[src/rtl/vga_frame_monitor.sv]
// vga_frame_monitor: per-frame checksum, pixel/line counting and geometry checks
// on a VGA pixel stream. Results of each closed frame are latched and held until
// the next close; frame_done pulses one cycle after the closing vs rising edge.
// Ports: clk/rst (sync, active-high); pix_en strobe, rdn active-low pixel valid,
//   r/g/b colour, hs/vs syncs; frame_done, frame_sum, pix_count, line_count,
//   frame_err, line_err, frame_cnt (wrapping count of closed frames).
// Optional feature: define VGA_MON_LINE_ERR_EN to enable the per-line length
//   check that drives line_err; otherwise line_err is tied to 0.
module vga_frame_monitor #(
  parameter int H_ACTIVE = 640,
  parameter int V_ACTIVE = 480,
  parameter int CW       = 4,
  parameter int SUM_W    = 32
) (
  input  logic                                     clk,
  input  logic                                     rst,
  input  logic                                     pix_en,
  input  logic                                     rdn,
  input  logic [CW-1:0]                            r,
  input  logic [CW-1:0]                            g,
  input  logic [CW-1:0]                            b,
  input  logic                                     hs,
  input  logic                                     vs,
  output logic                                     frame_done,
  output logic [SUM_W-1:0]                         frame_sum,
  output logic [$clog2(H_ACTIVE*V_ACTIVE+1)-1:0]   pix_count,
  output logic [$clog2(V_ACTIVE+1)-1:0]            line_count,
  output logic                                     frame_err,
  output logic                                     line_err,
  output logic [15:0]                              frame_cnt
);

  localparam int PW  = $clog2(H_ACTIVE*V_ACTIVE+1);
  localparam int LW  = $clog2(V_ACTIVE+1);
  localparam int LPW = $clog2(H_ACTIVE+1);

  localparam logic [PW-1:0] PIX_FULL  = PW'(H_ACTIVE*V_ACTIVE);
  localparam logic [LW-1:0] LINE_FULL = LW'(V_ACTIVE);
`ifdef VGA_MON_LINE_ERR_EN
  localparam logic [LPW-1:0] H_FULL   = LPW'(H_ACTIVE);
`endif

  typedef enum logic {IDLE, CAPTURE} state_t;

  state_t state_q, state_d;

  logic             vs_q, hs_q;
  logic             vs_rise, hs_rise;
  logic             accept, line_close, frame_close;

  // Running (in-progress frame) state.
  logic [SUM_W-1:0] sum_q;
  logic [PW-1:0]    pix_q;
  logic [LPW-1:0]   lpix_q;
  logic [LW-1:0]    line_q;

  // "After this cycle" views of the running state: the pixel of this cycle is
  // folded in first, then a line close, so a frame close sees both.
  logic [SUM_W-1:0] sum_a;
  logic [PW-1:0]    pix_a;
  logic [LPW-1:0]   lpix_a;
  logic [LW-1:0]    line_a;
  logic             frame_err_a;

`ifdef VGA_MON_LINE_ERR_EN
  logic             lerr_q;
  logic             lerr_a;
`endif

  assign vs_rise = vs & ~vs_q;
  assign hs_rise = hs & ~hs_q;

  always_comb begin
    state_d = state_q;
    if (state_q == IDLE && vs_rise) begin
      state_d = CAPTURE;
    end
  end

  always_comb begin
    accept      = (state_q == CAPTURE) && pix_en && !rdn;
    line_close  = (state_q == CAPTURE) && hs_rise;
    frame_close = (state_q == CAPTURE) && vs_rise;

    sum_a  = sum_q;
    pix_a  = pix_q;
    lpix_a = lpix_q;
    line_a = line_q;
`ifdef VGA_MON_LINE_ERR_EN
    lerr_a = lerr_q;
`endif

    if (accept) begin
      sum_a = {sum_q[SUM_W-2:0], sum_q[SUM_W-1]} ^ SUM_W'({r, g, b});
      if (pix_q != '1) begin
        pix_a = pix_q + PW'(1);
      end
      if (lpix_q != '1) begin
        lpix_a = lpix_q + LPW'(1);
      end
    end

    // Empty lines (blanking) are not counted and never flag a length error.
    if (line_close && lpix_a != '0) begin
      if (line_q != '1) begin
        line_a = line_q + LW'(1);
      end
`ifdef VGA_MON_LINE_ERR_EN
      if (lpix_a != H_FULL) begin
        lerr_a = 1'b1;
      end
`endif
    end

    frame_err_a = (pix_a != PIX_FULL) || (line_a != LINE_FULL);
  end

  always_ff @(posedge clk) begin
    if (rst) begin
      state_q    <= IDLE;
      vs_q       <= 1'b0;
      hs_q       <= 1'b0;
      sum_q      <= '0;
      pix_q      <= '0;
      lpix_q     <= '0;
      line_q     <= '0;
      frame_done <= 1'b0;
      frame_sum  <= '0;
      pix_count  <= '0;
      line_count <= '0;
      frame_err  <= 1'b0;
      line_err   <= 1'b0;
      frame_cnt  <= '0;
`ifdef VGA_MON_LINE_ERR_EN
      lerr_q     <= 1'b0;
`endif
    end else begin
      state_q    <= state_d;
      vs_q       <= vs;
      hs_q       <= hs;
      frame_done <= frame_close;

      if (frame_close) begin
        frame_sum  <= sum_a;
        pix_count  <= pix_a;
        line_count <= line_a;
        frame_err  <= frame_err_a;
        frame_cnt  <= frame_cnt + 16'd1;
        sum_q      <= '0;
        pix_q      <= '0;
        lpix_q     <= '0;
        line_q     <= '0;
`ifdef VGA_MON_LINE_ERR_EN
        line_err   <= lerr_a;
        lerr_q     <= 1'b0;
`else
        line_err   <= 1'b0;
`endif
      end else begin
        sum_q  <= sum_a;
        pix_q  <= pix_a;
        line_q <= line_a;
        lpix_q <= line_close ? '0 : lpix_a;
`ifdef VGA_MON_LINE_ERR_EN
        lerr_q <= lerr_a;
`endif
      end
    end
  end

endmodule
[config.mk]
export PLATFORM = ihp-sg13g2
export DESIGN_NAME = vga_frame_monitor
export DESIGN_NICKNAME = d
export VERILOG_FILES = /design/src/rtl/vga_frame_monitor.sv
export SDC_FILE = /design/constraint.sdc
export NUM_CORES = 1
export LEC_CHECK = 0
export ABC_AREA = 1
export BUFFER_PORTS_ARGS = -buffer_cell sg13g2_buf_4
export CORE_MARGIN = 22
export CORE_UTILIZATION = 40
export CTS_BUF_LIST = sg13g2_buf_4 sg13g2_buf_8 sg13g2_buf_16
export DETAILED_ROUTE_END_ITERATION = 8
export GPL_TIMING_DRIVEN = 1
export PLACE_DENSITY_LB_ADDON = 0.1
export SLEW_MARGIN = 20
export SYNTH_ARGS = -nofsm -noshare
export SYNTH_HDL_FRONTEND = slang
export SYNTH_SLANG_ARGS = --single-unit
export TNS_END_PERCENT = 10
[constraint.sdc]
create_clock -name clk -period 1.7 [get_ports clk]
set_input_delay 0.34 -clock clk [delete_from_list [all_inputs] [get_ports clk]]
set_output_delay 0.34 -clock clk [all_outputs]
set_load 0.02 [all_outputs]
==> metrics.txt, run 1 <==
failing checks fanout limit, setup timing; count of buffers from port buffering 95; Max-slew headroom 0.9112; Mapped Area 12310 µm²; synthesis warning total 1; tap cells 0; first-pass GRT wire length 35.81 mm; fmax 580.3 MHz; P&R area growth vs syn 42.14%; maxcap violations 0; clock tree buffer depth 3; Synth Flop Type dfrbpq_1; core footprint 30460 µm²; drt first pass iters 4; root buf cell buf_8; WL Metal4 400 µm; IO Count 97; Mean Syn Cell Area 16.86 µm²; Seq/Total Area, Yosys 0.6009; Final WS setup -23.12 ps; CP max FO 5; clock latency on the worst-skew pair 380 ps; CP Data Required Time 1970 ps; setup TNS -23.12 ps; HP Class in2reg; Remaining DRCs 0; synth cell count leaders 151 x dfrbpq_1, 117 x nand2_1, 98 x nor2_1, 85 x o21ai_1, 47 x inv_1; initial antenna violation count 0; final worst path period share 1.014; Die Y 219.4 µm; synthesis-stage register bit count 151; pins over their fanout limit 1; Worst setup EP type register; P per Cell Area 526.0 nW/µm²; Crit Path Class reg2reg; Metal2 WL 12.51 mm; gr ovfl total 0; Critical Path Source Type register; average wire per standard cell 19.89 µm; Die Width 219.4 µm; CTS tree built; final setup fails 1; GR Util All Layers 0.06474; Worst-Margin Slew 222.6 ps; total number of vias 5570; Initial Util 0.4041; Post-DP Area 15550 µm²; status finished, violations left; Vias/cell 4.793; DPL Wire Length 17.86 mm; DR top layer Metal4; Crit path arrival time 1990 ps; maximum vdd drop 15.58 mV; P_leak 0.9196 µW; largest net degree at the start of global routing 17; initial DRC count 163; cell taking the most area after synthesis dfrbpq_1; post-synth top area share 0.6009; Post-Route Skew 20.16 ps; clock-pin slew on the worst setup and hold paths 30 ps; count leader, synth dfrbpq_1; Routed Antenna Nets 0; Final nets 1173; Netlist cell types 26; # fillers 1678; Antenna Cells 0; synthesized instance count 730; endpoints failing hold 0; multi-input logic area 4494 µm²; Final Instance Area 17500 µm²; Final Max Tran Viols 0; Final GP Congestion 0.5041; vias in the first global route 5817; wirelength, routed 23.11 mm; CTS Hold Bufs 0; DIE AREA 48150 µm²; sequential cell area 7401 µm²; reg2reg setup slack -20 ps; minimum clock period 1723 ps; CTS Buf Count 49; Area contributors post-synth dfrbpq_1 60%, nand2_1 6.9%, o21ai_1 6.3%; Cell Rows 46; DR WL Metal3 10.20 mm; clock sink total 151; share of cells above drive strength 1 0.1997; htree depth 5; RSZ-0062 raised after global routing true; worst hold slack 121.2 ps
==> layout by cell type, fill, tap and decap left out, types with 5 or more instances in the layout <==
cell type,netlist,final
a21o_1,13,13
a21oi_1,40,32
a21oi_2,0,8
buf_1,33,141
buf_16,0,16
buf_2,2,18
buf_4,0,96
buf_8,0,37
dfrbpq_1,151,149
inv_1,47,55
nand2_1,117,109
nand2_2,18,26
nand2b_1,24,24
nand3_1,18,18
nand4_1,6,6
nor2_1,98,91
nor2_2,5,12
nor2b_1,10,7
nor2b_2,6,9
nor3_1,21,19
nor3_2,3,5
o21ai_1,85,85
tiehi,1,151
xnor2_1,22,22
==> where the power goes <==
part / switching (µW) / internal [µW] / total [µW]
registers: 17.8 / 4880 / 4890
logic: 172 / 104 / 277
clock network: 1230 / 2800 / 4030
==> through the flow <==
| step | utilization | total power (µW) | worst slack (ps) | std cells |
|---|---|---|---|---|
| floorplan | - | 5086 | 10.60 | 880 |
| global placement | 0.5104 | 5202 | -269.5 | 1071 |
| detailed placement | 0.5104 | 5204 | -282.2 | 1071 |
| CTS | 0.5662 | 9268 | -63.21 | 1143 |
| global route | 0.5744 | 9500 | -148.5 | 1162 |
| finish | 0.5744 | 9204 | -23.12 | 1162 |
==> layer usage <==
metal	track usage	vias to the layer above
Metal3	0.1063	65
Metal4	0	0
Metal2	0.1584	2316
Metal1	-	3189
Metal5	0	-
==> area by class of cell <==
type	instances	area share
clock buffers	49	0.08596
clock inverters	9	0.002800
inverters	49	0.01555
multi-input cells	493	0.2568
flip-flops and latches	151	0.4230
tie cells	152	0.06304
repair buffers	259	0.1528
==> cells by family after synthesis <==
group,count (synthesis),synth area share
AO/OA/AOI/OAI,139,0.1064
XOR/XNOR,25,0.02948
buffers and inverters,84,0.04289
flip-flops,151,0.6009
other,2,0.001179
AND/OR/NAND/NOR,329,0.2192
==> state kept, by name, indices dropped and copies added, names as in the netlist <==
name and count:
vs_q 1, sum_q 32, frame_err 1, line_count 9, hs_q 1, pix_count 19, line_q 9, state_q 1
pix_q 19, frame_done 1, frame_sum 32, lpix_q 10, frame_cnt 16
==> critical path, stage by stage (launching register included) <==
cell	delay [ps]
dfrbpq_2	200
nand2_2	60
nor3_2	140
buf_2	140
nand2_2	100
nor2_2	90
nor2_2	40
nand2_1	40
nor2_1	30
nand3_1	70
nand2_2	100
nor2_2	90
nand3_1	140
nand2_1	80
nand3_1	110
nor2_2	60
nand2_1	60
nand2_1	50
nand2_2	40
==> repair_timing <==
item | 4_1_cts | 5_1_grt
setup buffers | 16 | 19
setup endpoints to repair | 19 | 34
gates resized for setup | 14 | 26
pin swaps | 14 | 23
==> final timing paths <==
path / startpoint / endpoint / cells past startpoint
worst min-delay path: rst / hs_q$_SDFF_PP0_ / 2
worst min register to register: frame_sum[6]$_SDFFE_PP0P_ / frame_sum[6]$_SDFFE_PP0P_ / 2
worst max register to register: state_q$_SDFFE_PP0P_ / frame_err$_SDFFE_PP0P_ / 18
worst max-delay path: state_q$_SDFFE_PP0P_ / frame_err$_SDFFE_PP0P_ / 18
No activity file was read; power rests on OpenSTA's default activity.
==> run 2, diff against run 1 <==
--- a/config.mk
+++ b/config.mk
@@ -7,7 +7,7 @@
 export LEC_CHECK = 0
 export ABC_AREA = 1
 export BUFFER_PORTS_ARGS = -buffer_cell sg13g2_buf_4
-export CORE_MARGIN = 22
+export CORE_MARGIN = 20
 export CORE_UTILIZATION = 40
 export CTS_BUF_LIST = sg13g2_buf_4 sg13g2_buf_8 sg13g2_buf_16
 export DETAILED_ROUTE_END_ITERATION = 8
==> run 2 against run 1 <==
The run still ends with fanout limit, setup timing unresolved. Utilization increased by 0.62 points. Final cell count decreased by 1.6%. Clock power about the same. Total power decreased by 0.13%. Register-to-register slack got worse by 40 ps. Via count decreased by 1.3%. Highest routed layer unchanged.
==> metrics.txt, run 2 (synthesis gave the netlist of run 1 again) <==
CP max FO 7 (was 5); clock tree buffer depth 3 (unchanged); CTS tree built (unchanged); setup TNS -92.03 ps (was -23.12 ps); Die Width 215.4 µm (was 219.4 µm); average wire per standard cell 20.24 µm (was 19.89 µm); Hold Crit Start hs (was rst); P_leak 0.8882 µW (was 0.9196 µW); Metal2 usage 0.1656 (was 0.1584); Worst setup EP type register (unchanged); Setup crit start state_q$_SDFFE_PP0P_ (unchanged); Post-Place Worst Slack -275.5 ps (was -282.2 ps); CTS Buf Count 49 (unchanged); Worst-Margin Slew 232.2 ps (was 222.6 ps); final setup fails 2 (was 1); GR Util All Layers 0.06824 (was 0.06474); Vias/cell 4.811 (was 4.793); clock sink total 151 (unchanged); Crit Path Class reg2reg (unchanged); share of cells above drive strength 1 0.1890 (was 0.1997); DPL Wire Length 17.99 mm (was 17.86 mm); pins over their fanout limit 1 (unchanged); Final WS setup -62.36 ps (was -23.12 ps); htree depth 5 (unchanged); Final nets 1154 (was 1173); Int Power 7782 µW (was 7785 µW); core footprint 29800 µm² (was 30460 µm²); Reg power frac 0.532 (about the same); worst hold path depth 3 (was 2); maximum vdd drop 4.097 mV (was 15.58 mV); initial antenna violation count 0 (unchanged); Crit path arrival time 2020 ps (was 1990 ps); P per Cell Area 531.2 nW/µm² (was 526.0 nW/µm²); tap cells 0 (unchanged); DIE AREA 46410 µm² (was 48150 µm²); clock-pin slew on the worst setup and hold paths 30 ps (about the same); maxcap violations 0 (unchanged); DR WL Metal3 10.34 mm (was 10.20 mm); CP Data Required Time 1960 ps (was 1970 ps); WL Metal4 247 µm (was 400 µm); Metal2 WL 12.55 mm (was 12.51 mm); Switch Pwr 1409 µW (was 1418 µW); initial DRC count 185 (was 163); drt first pass iters 4 (unchanged); commonest non-fill, non-tap cell in the layout tiehi (unchanged); wirelength, routed 23.14 mm (was 23.11 mm); GR peak layer Metal2 (unchanged); IO Count 97 (unchanged); Remaining DRCs 0 (unchanged); clock latency on the worst-skew pair 370 ps (was 380 ps); GR Layer Usage Metal3 0.1127 (was 0.1063); fmax 567.4 MHz (was 580.3 MHz); Routed Antenna Nets 0 (unchanged); Final GP Congestion 0.5113 (was 0.5041); root buf cell buf_8 (unchanged); Comb pwr share 0.030 (about the same); RR Startpoint state_q$_SDFFE_PP0P_ (unchanged); count of buffers from port buffering 95 (unchanged); minimum clock period 1762 ps (was 1723 ps); total number of vias 5499 (was 5570); R2R depth 18 (unchanged); Critical Path Source Type register (unchanged); final worst path period share 1.037 (was 1.014); Max-slew headroom 0.9074 (was 0.9112); Post-Route Skew 9.195 ps (was 20.16 ps); P&R area growth vs syn 40.56% (was 42.14%); largest net degree at the start of global routing 17 (unchanged); clock network fraction of design power 0.438 (about the same); gr ovfl total 0 (unchanged); biggest regs frame_sum (32), sum_q (32) (unchanged); most frequent cells in the layout 151 x tiehi, 150 x dfrbpq_1, 121 x buf_1, 116 x nand2_1, 99 x buf_4 (was 151 x tiehi, 149 x dfrbpq_1, 141 x buf_1, 109 x nand2_1, 96 x buf_4); Metal4 Use GR 0 (unchanged); vias in the first global route 5877 (was 5817); Antenna Cells 0 (unchanged); Final Max Tran Viols 0 (unchanged); status finished, violations left (unchanged); HP Class in2reg (unchanged); Initial Util 0.4131 (was 0.4041); RSZ-0062 raised after global routing true (unchanged); Die Y 215.4 µm (was 219.4 µm); Switching Fraction 0.1533 (was 0.1541); failing checks fanout limit, setup timing (unchanged); endpoints failing hold 0 (unchanged); Cell Rows 45 (was 46); first-pass GRT wire length 36.24 mm (was 35.81 mm)
run 2: changes by cell type in the layout (fill, tap and decap cells not counted), moves of 2 or more:
cell and change:
a21oi_2 -4, nand2_2 -7, buf_4 +3, nor3_1 +2
nor2_1 +2, buf_1 -20, a21oi_1 +4, nor2_2 -2
nor3_2 -2, nand2_1 +7, buf_2 -2
run 2: power groups by stage:
stage	clock network [µW]	registers (µW)	logic (µW)
2_1_floorplan	0	4940	150
3_3_place_gp	0	4930	270
3_5_place_dp	0	4930	270
4_1_cts	4090	4890	273
5_1_grt	4250	4890	314
6_report	4020	4890	276
run 2: what timing repair did:
action,4_1_cts,5_1_grt
setup buffers,3,3
endpoints found under the setup margin,24,49
pin swaps,2,3
cloned,0,0
gates resized for setup,5,19
hold buffers,0,0
run 2: path summary, 6_finish.rpt:
| check | to | slack (ps) |
|---|---|---|
| max | frame_err$_SDFFE_PP0P_ | -60 |
| min | hs_q$_SDFF_PP0_ | 130 |
| max reg2reg | frame_err$_SDFFE_PP0P_ | -60 |
| min reg2reg | frame_sum[5]$_SDFFE_PP0P_ | 290 |
run 2: area by class of cell:
class / count / area [µm²]
inverters: 49 / 270.3
multi-input cells: 493 / 4424
repair buffers: 240 / 2555
fillers: 1638 / 12500
clock buffers: 49 / 1504
clock inverters: 9 / 48.99
flip-flops and latches: 151 / 7399
tie cells: 152 / 1103
run 2: critical path, cell delays in order (launching register included):
cell and delay, ps:
dfrbpq_2 210, nand2_2 70, nor3_2 100, buf_8 110, nand3_1 100, xnor2_1 110
nor2_1 50, nand3_1 50, buf_4 110, nand2_2 80, nor2_2 110, buf_1 100
nand2_1 50, nand2_1 50, nand3_1 100, nor2_1 80, nand2_1 60, nand2_1 40
nand2_2 40
run 2: metal layers:
| metal | vias up | part of all wire |
|---|---|---|
| Metal1 | 3152 | - |
| Metal2 | 2284 | 0.54 |
| Metal4 | 0 | 0.011 |
| Metal3 | 63 | 0.45 |
| Metal5 | - | 0 |
run 2: through the flow:
stage / instance area (µm²) / total power (µW) / std cells / hold WS, ps / utilization
after floorplan: 13400 / 5086 / 880 / 271.8 / -
final: 17300 / 9192 / 1143 / 133.1 / 0.5806
after detailed placement: 15630 / 5204 / 1080 / 283.6 / 0.5243
after global placement: 15630 / 5204 / 1080 / 284.4 / 0.5243
after global routing: 17300 / 9458 / 1143 / 114.4 / 0.5806
after CTS: 17220 / 9255 / 1141 / 116.8 / 0.5778
==> run 3, diff against run 2 <==
--- a/config.mk
+++ b/config.mk
@@ -6,11 +6,11 @@
 export NUM_CORES = 1
 export LEC_CHECK = 0
 export ABC_AREA = 1
-export BUFFER_PORTS_ARGS = -buffer_cell sg13g2_buf_4
 export CORE_MARGIN = 20
 export CORE_UTILIZATION = 40
 export CTS_BUF_LIST = sg13g2_buf_4 sg13g2_buf_8 sg13g2_buf_16
 export DETAILED_ROUTE_END_ITERATION = 8
+export DONT_BUFFER_PORTS = 1
 export GPL_TIMING_DRIVEN = 1
 export PLACE_DENSITY_LB_ADDON = 0.1
 export SLEW_MARGIN = 20
==> run 3 against run 2 <==
The run still ends with fanout limit, setup timing unresolved. Register-to-register slack is essentially flat. Flip-flop and latch count is the same. Clock skew shrank 3.9 ps. Global-route usage grew 0.12 points. Maximum frequency shrank 0.22%. Critical path depth shrank 2. Highest routed layer unchanged.
==> metrics.txt, run 3 (synthesis gave the netlist of run 1 again) <==
initial DRC count 266 (was 185); Post-Route Skew 5.342 ps (was 9.195 ps); P&R area growth vs syn 30.12% (was 40.56%); Post-DP Area 14050 µm² (was 15630 µm²); Initial Util 0.4131 (unchanged); Remaining DRCs 0 (unchanged); CTS tree built (unchanged); Hold Crit Start rst (was hs); tap cells 0 (unchanged); Worst-Margin Slew 218.4 ps (was 232.2 ps); slowest stage delay, CP 210 ps (about the same); Critical Path Source Type register (unchanged); most frequent CP cell nand2_2 (was nand2_1); RSZ-0062 raised after global routing true (unchanged); Vias/cell 5.099 (was 4.811); failing checks fanout limit, setup timing (unchanged); Crit Path Class reg2reg (unchanged); CTS Buf Count 49 (unchanged); Crit path arrival time 2020 ps (about the same); clock latency on the worst-skew pair 370 ps (about the same); wirelength, routed 23.18 mm (was 23.14 mm); htree depth 5 (unchanged); final setup fails 4 (was 2); Routed Antenna Nets 0 (unchanged); pins over their fanout limit 1 (unchanged); Die Width 215.4 µm (unchanged); clock tree buffer depth 3 (unchanged); Max-slew headroom 0.9129 (was 0.9074); DIE AREA 46410 µm² (unchanged); P per Cell Area 570.0 nW/µm² (was 531.2 nW/µm²); root buf cell buf_8 (unchanged); clock-pin slew on the worst setup and hold paths 30 ps (about the same); minimum clock period 1766 ps (was 1762 ps); CP Data Required Time 1950 ps (was 1960 ps); R2R depth 16 (was 18); final worst path period share 1.039 (was 1.037); biggest regs frame_sum (32), sum_q (32) (unchanged); Worst setup EP type register (unchanged); initial antenna violation count 0 (unchanged); CP Cell Sequence inv_1, nor3_2, buf_8, buf_1, nand3_1, nand2_2, nand2_2, nor2_2, nand3_1, nand2_2, nor2_2, xnor2_1, buf_1, buf_2, a21oi_1, a21o_1 (was nand2_2, nor3_2, buf_8, nand3_1, xnor2_1, nor2_1, nand3_1, buf_4, nand2_2, nor2_2, buf_1, nand2_1, nand2_1, nand3_1, nor2_1, nand2_1, nand2_1, nand2_2); Antenna Cells 0 (unchanged); first-pass GRT wire length 36.62 mm (was 36.24 mm); CP max FO 7 (unchanged); share of cells above drive strength 1 0.1403 (was 0.1890); gr ovfl total 0 (unchanged); Die Y 215.4 µm (unchanged); most frequent cells in the layout 151 x tiehi, 150 x dfrbpq_1, 119 x buf_1, 104 x nand2_1, 87 x nor2_1 (was 151 x tiehi, 150 x dfrbpq_1, 121 x buf_1, 116 x nand2_1, 99 x buf_4); total number of vias 5379 (was 5499); largest net degree at the start of global routing 22 (was 17); count of buffers from port buffering 0 (was 95); worst hold path depth 1 (was 3); Cell Rows 45 (unchanged); CP delay by family, top simple AND/OR/NAND/NOR gates (unchanged); HP Class in2reg (unchanged); maxcap violations 0 (unchanged); reg2reg setup slack -70 ps (was -60 ps); Final Max Tran Viols 0 (unchanged); IO Count 97 (unchanged); commonest non-fill, non-tap cell in the layout tiehi (unchanged); maximum vdd drop 19.49 mV (was 4.097 mV); drt first pass iters 4 (unchanged); endpoints failing hold 0 (unchanged); Final WS setup -66.25 ps (was -62.36 ps); status finished, violations left (unchanged); slowest CP cell dfrbpq_1 (was dfrbpq_2); core footprint 29800 µm² (unchanged); r2r endpoint line_count[1]$_SDFFE_PP0P_ (was frame_err$_SDFFE_PP0P_); GR Util All Layers 0.06940 (was 0.06824); fmax 566.2 MHz (was 567.4 MHz); setup TNS -143.8 ps (was -92.03 ps); Final Instance Area 16020 µm² (was 17300 µm²); RR Startpoint lpix_q[0]$_SDFF_PP0_ (was state_q$_SDFFE_PP0P_); Final nets 1066 (was 1154); average wire per standard cell 21.97 µm (was 20.24 µm); clock sink total 151 (unchanged); vias in the first global route 5589 (was 5877); Final GP Congestion 0.5190 (was 0.5113); DPL Wire Length 17.90 mm (was 17.99 mm); Buffers & Inverters on Critical Path 5 (was 3); Hold EP hs_q$_SDFF_PP0_ (unchanged); P_leak 0.9325 µW (was 0.8882 µW)
==> run 3: cell types whose count changed in the layout (fill, tap and decap cells not counted), moves of 2 or more <==
cell and change:
nor2_2 +6, nand2_2 +12, buf_4 -96, buf_1 -2, nand2_1 -12, buf_8 -3
nor2_1 -6, buf_2 +12
==> run 3: how the worst max path moves through the flow <==
stage / from / endpoint / depth (start not counted)
6_report: lpix_q[0]$_SDFF_PP0_ / line_count[1]$_SDFFE_PP0P_ / 16
5_1_grt: state_q$_SDFFE_PP0P_ / line_count[1]$_SDFFE_PP0P_ / 16
4_1_cts: state_q$_SDFFE_PP0P_ / frame_err$_SDFFE_PP0P_ / 18
3_5_place_dp: pix_en / frame_err$_SDFFE_PP0P_ / 16
3_3_place_gp: rdn / frame_err$_SDFFE_PP0P_ / 18
2_1_floorplan: pix_en / frame_err$_SDFFE_PP0P_ / 14
==> run 3: where the power goes <==
part,internal (µW),total [µW],switching [µW]
logic,66.4,219,152
clock network,2800,4010,1210
registers,4880,4900,26.9
==> run 3: layer usage <==
layer	global-route usage	routed length [µm]	vias to the layer above
Metal5	0	0	-
Metal3	0.1123	10170	78
Metal4	0.0005761	507	0
Metal1	-	-	2983
Metal2	0.1708	12500	2318
==> run 3: what timing repair did <==
action                                 in CTS  in global routing
gates resized for setup                    15                 37
endpoints found under the hold margin       0                  1
setup endpoints to repair                  21                 41
gates cloned                                0                  0
setup buffers                              25                 14
hold buffers                                0                  1
pin swaps                                  16                 21
==> run 3: per-stage QoR <==
step                setup WS [ps]  power (µW)  std cells  hold slack [ps]  utilization
floorplan                   10.60        5086        880            271.8            -
global placement           -144.0        5147        962            295.8       0.4714
detailed placement         -158.5        5150        962            310.1       0.4714
CTS                        -48.74        9191       1043            10.01       0.5306
global route               -241.4        9428       1055          0.08366       0.5375
finish                     -66.25        9132       1055            28.11       0.5375
==> run 3: area by class of cell <==
| cell class | instances | area [µm²] |
|---|---|---|
| multi-input combinational | 493 | 4491 |
| inverter | 49 | 272.2 |
| tie | 152 | 1103 |
| clock buffer | 49 | 1504 |
| clock inverter | 9 | 48.99 |
| sequential | 151 | 7399 |
| timing repair buffer | 152 | 1201 |
| fill | 1732 | 13780 |
==> run 3: worst reg2reg max path, stage by stage, from the launching register on <==
cell      delay [ps]
dfrbpq_1         210
inv_1             60
nor3_2           110
buf_8            110
buf_1             80
nand3_1          120
nand2_2           60
nand2_2           50
nor2_2            60
nand3_1          170
nand2_2          100
nor2_2            60
xnor2_1          120
buf_1            110
buf_2             80
a21oi_1           50
a21o_1           110
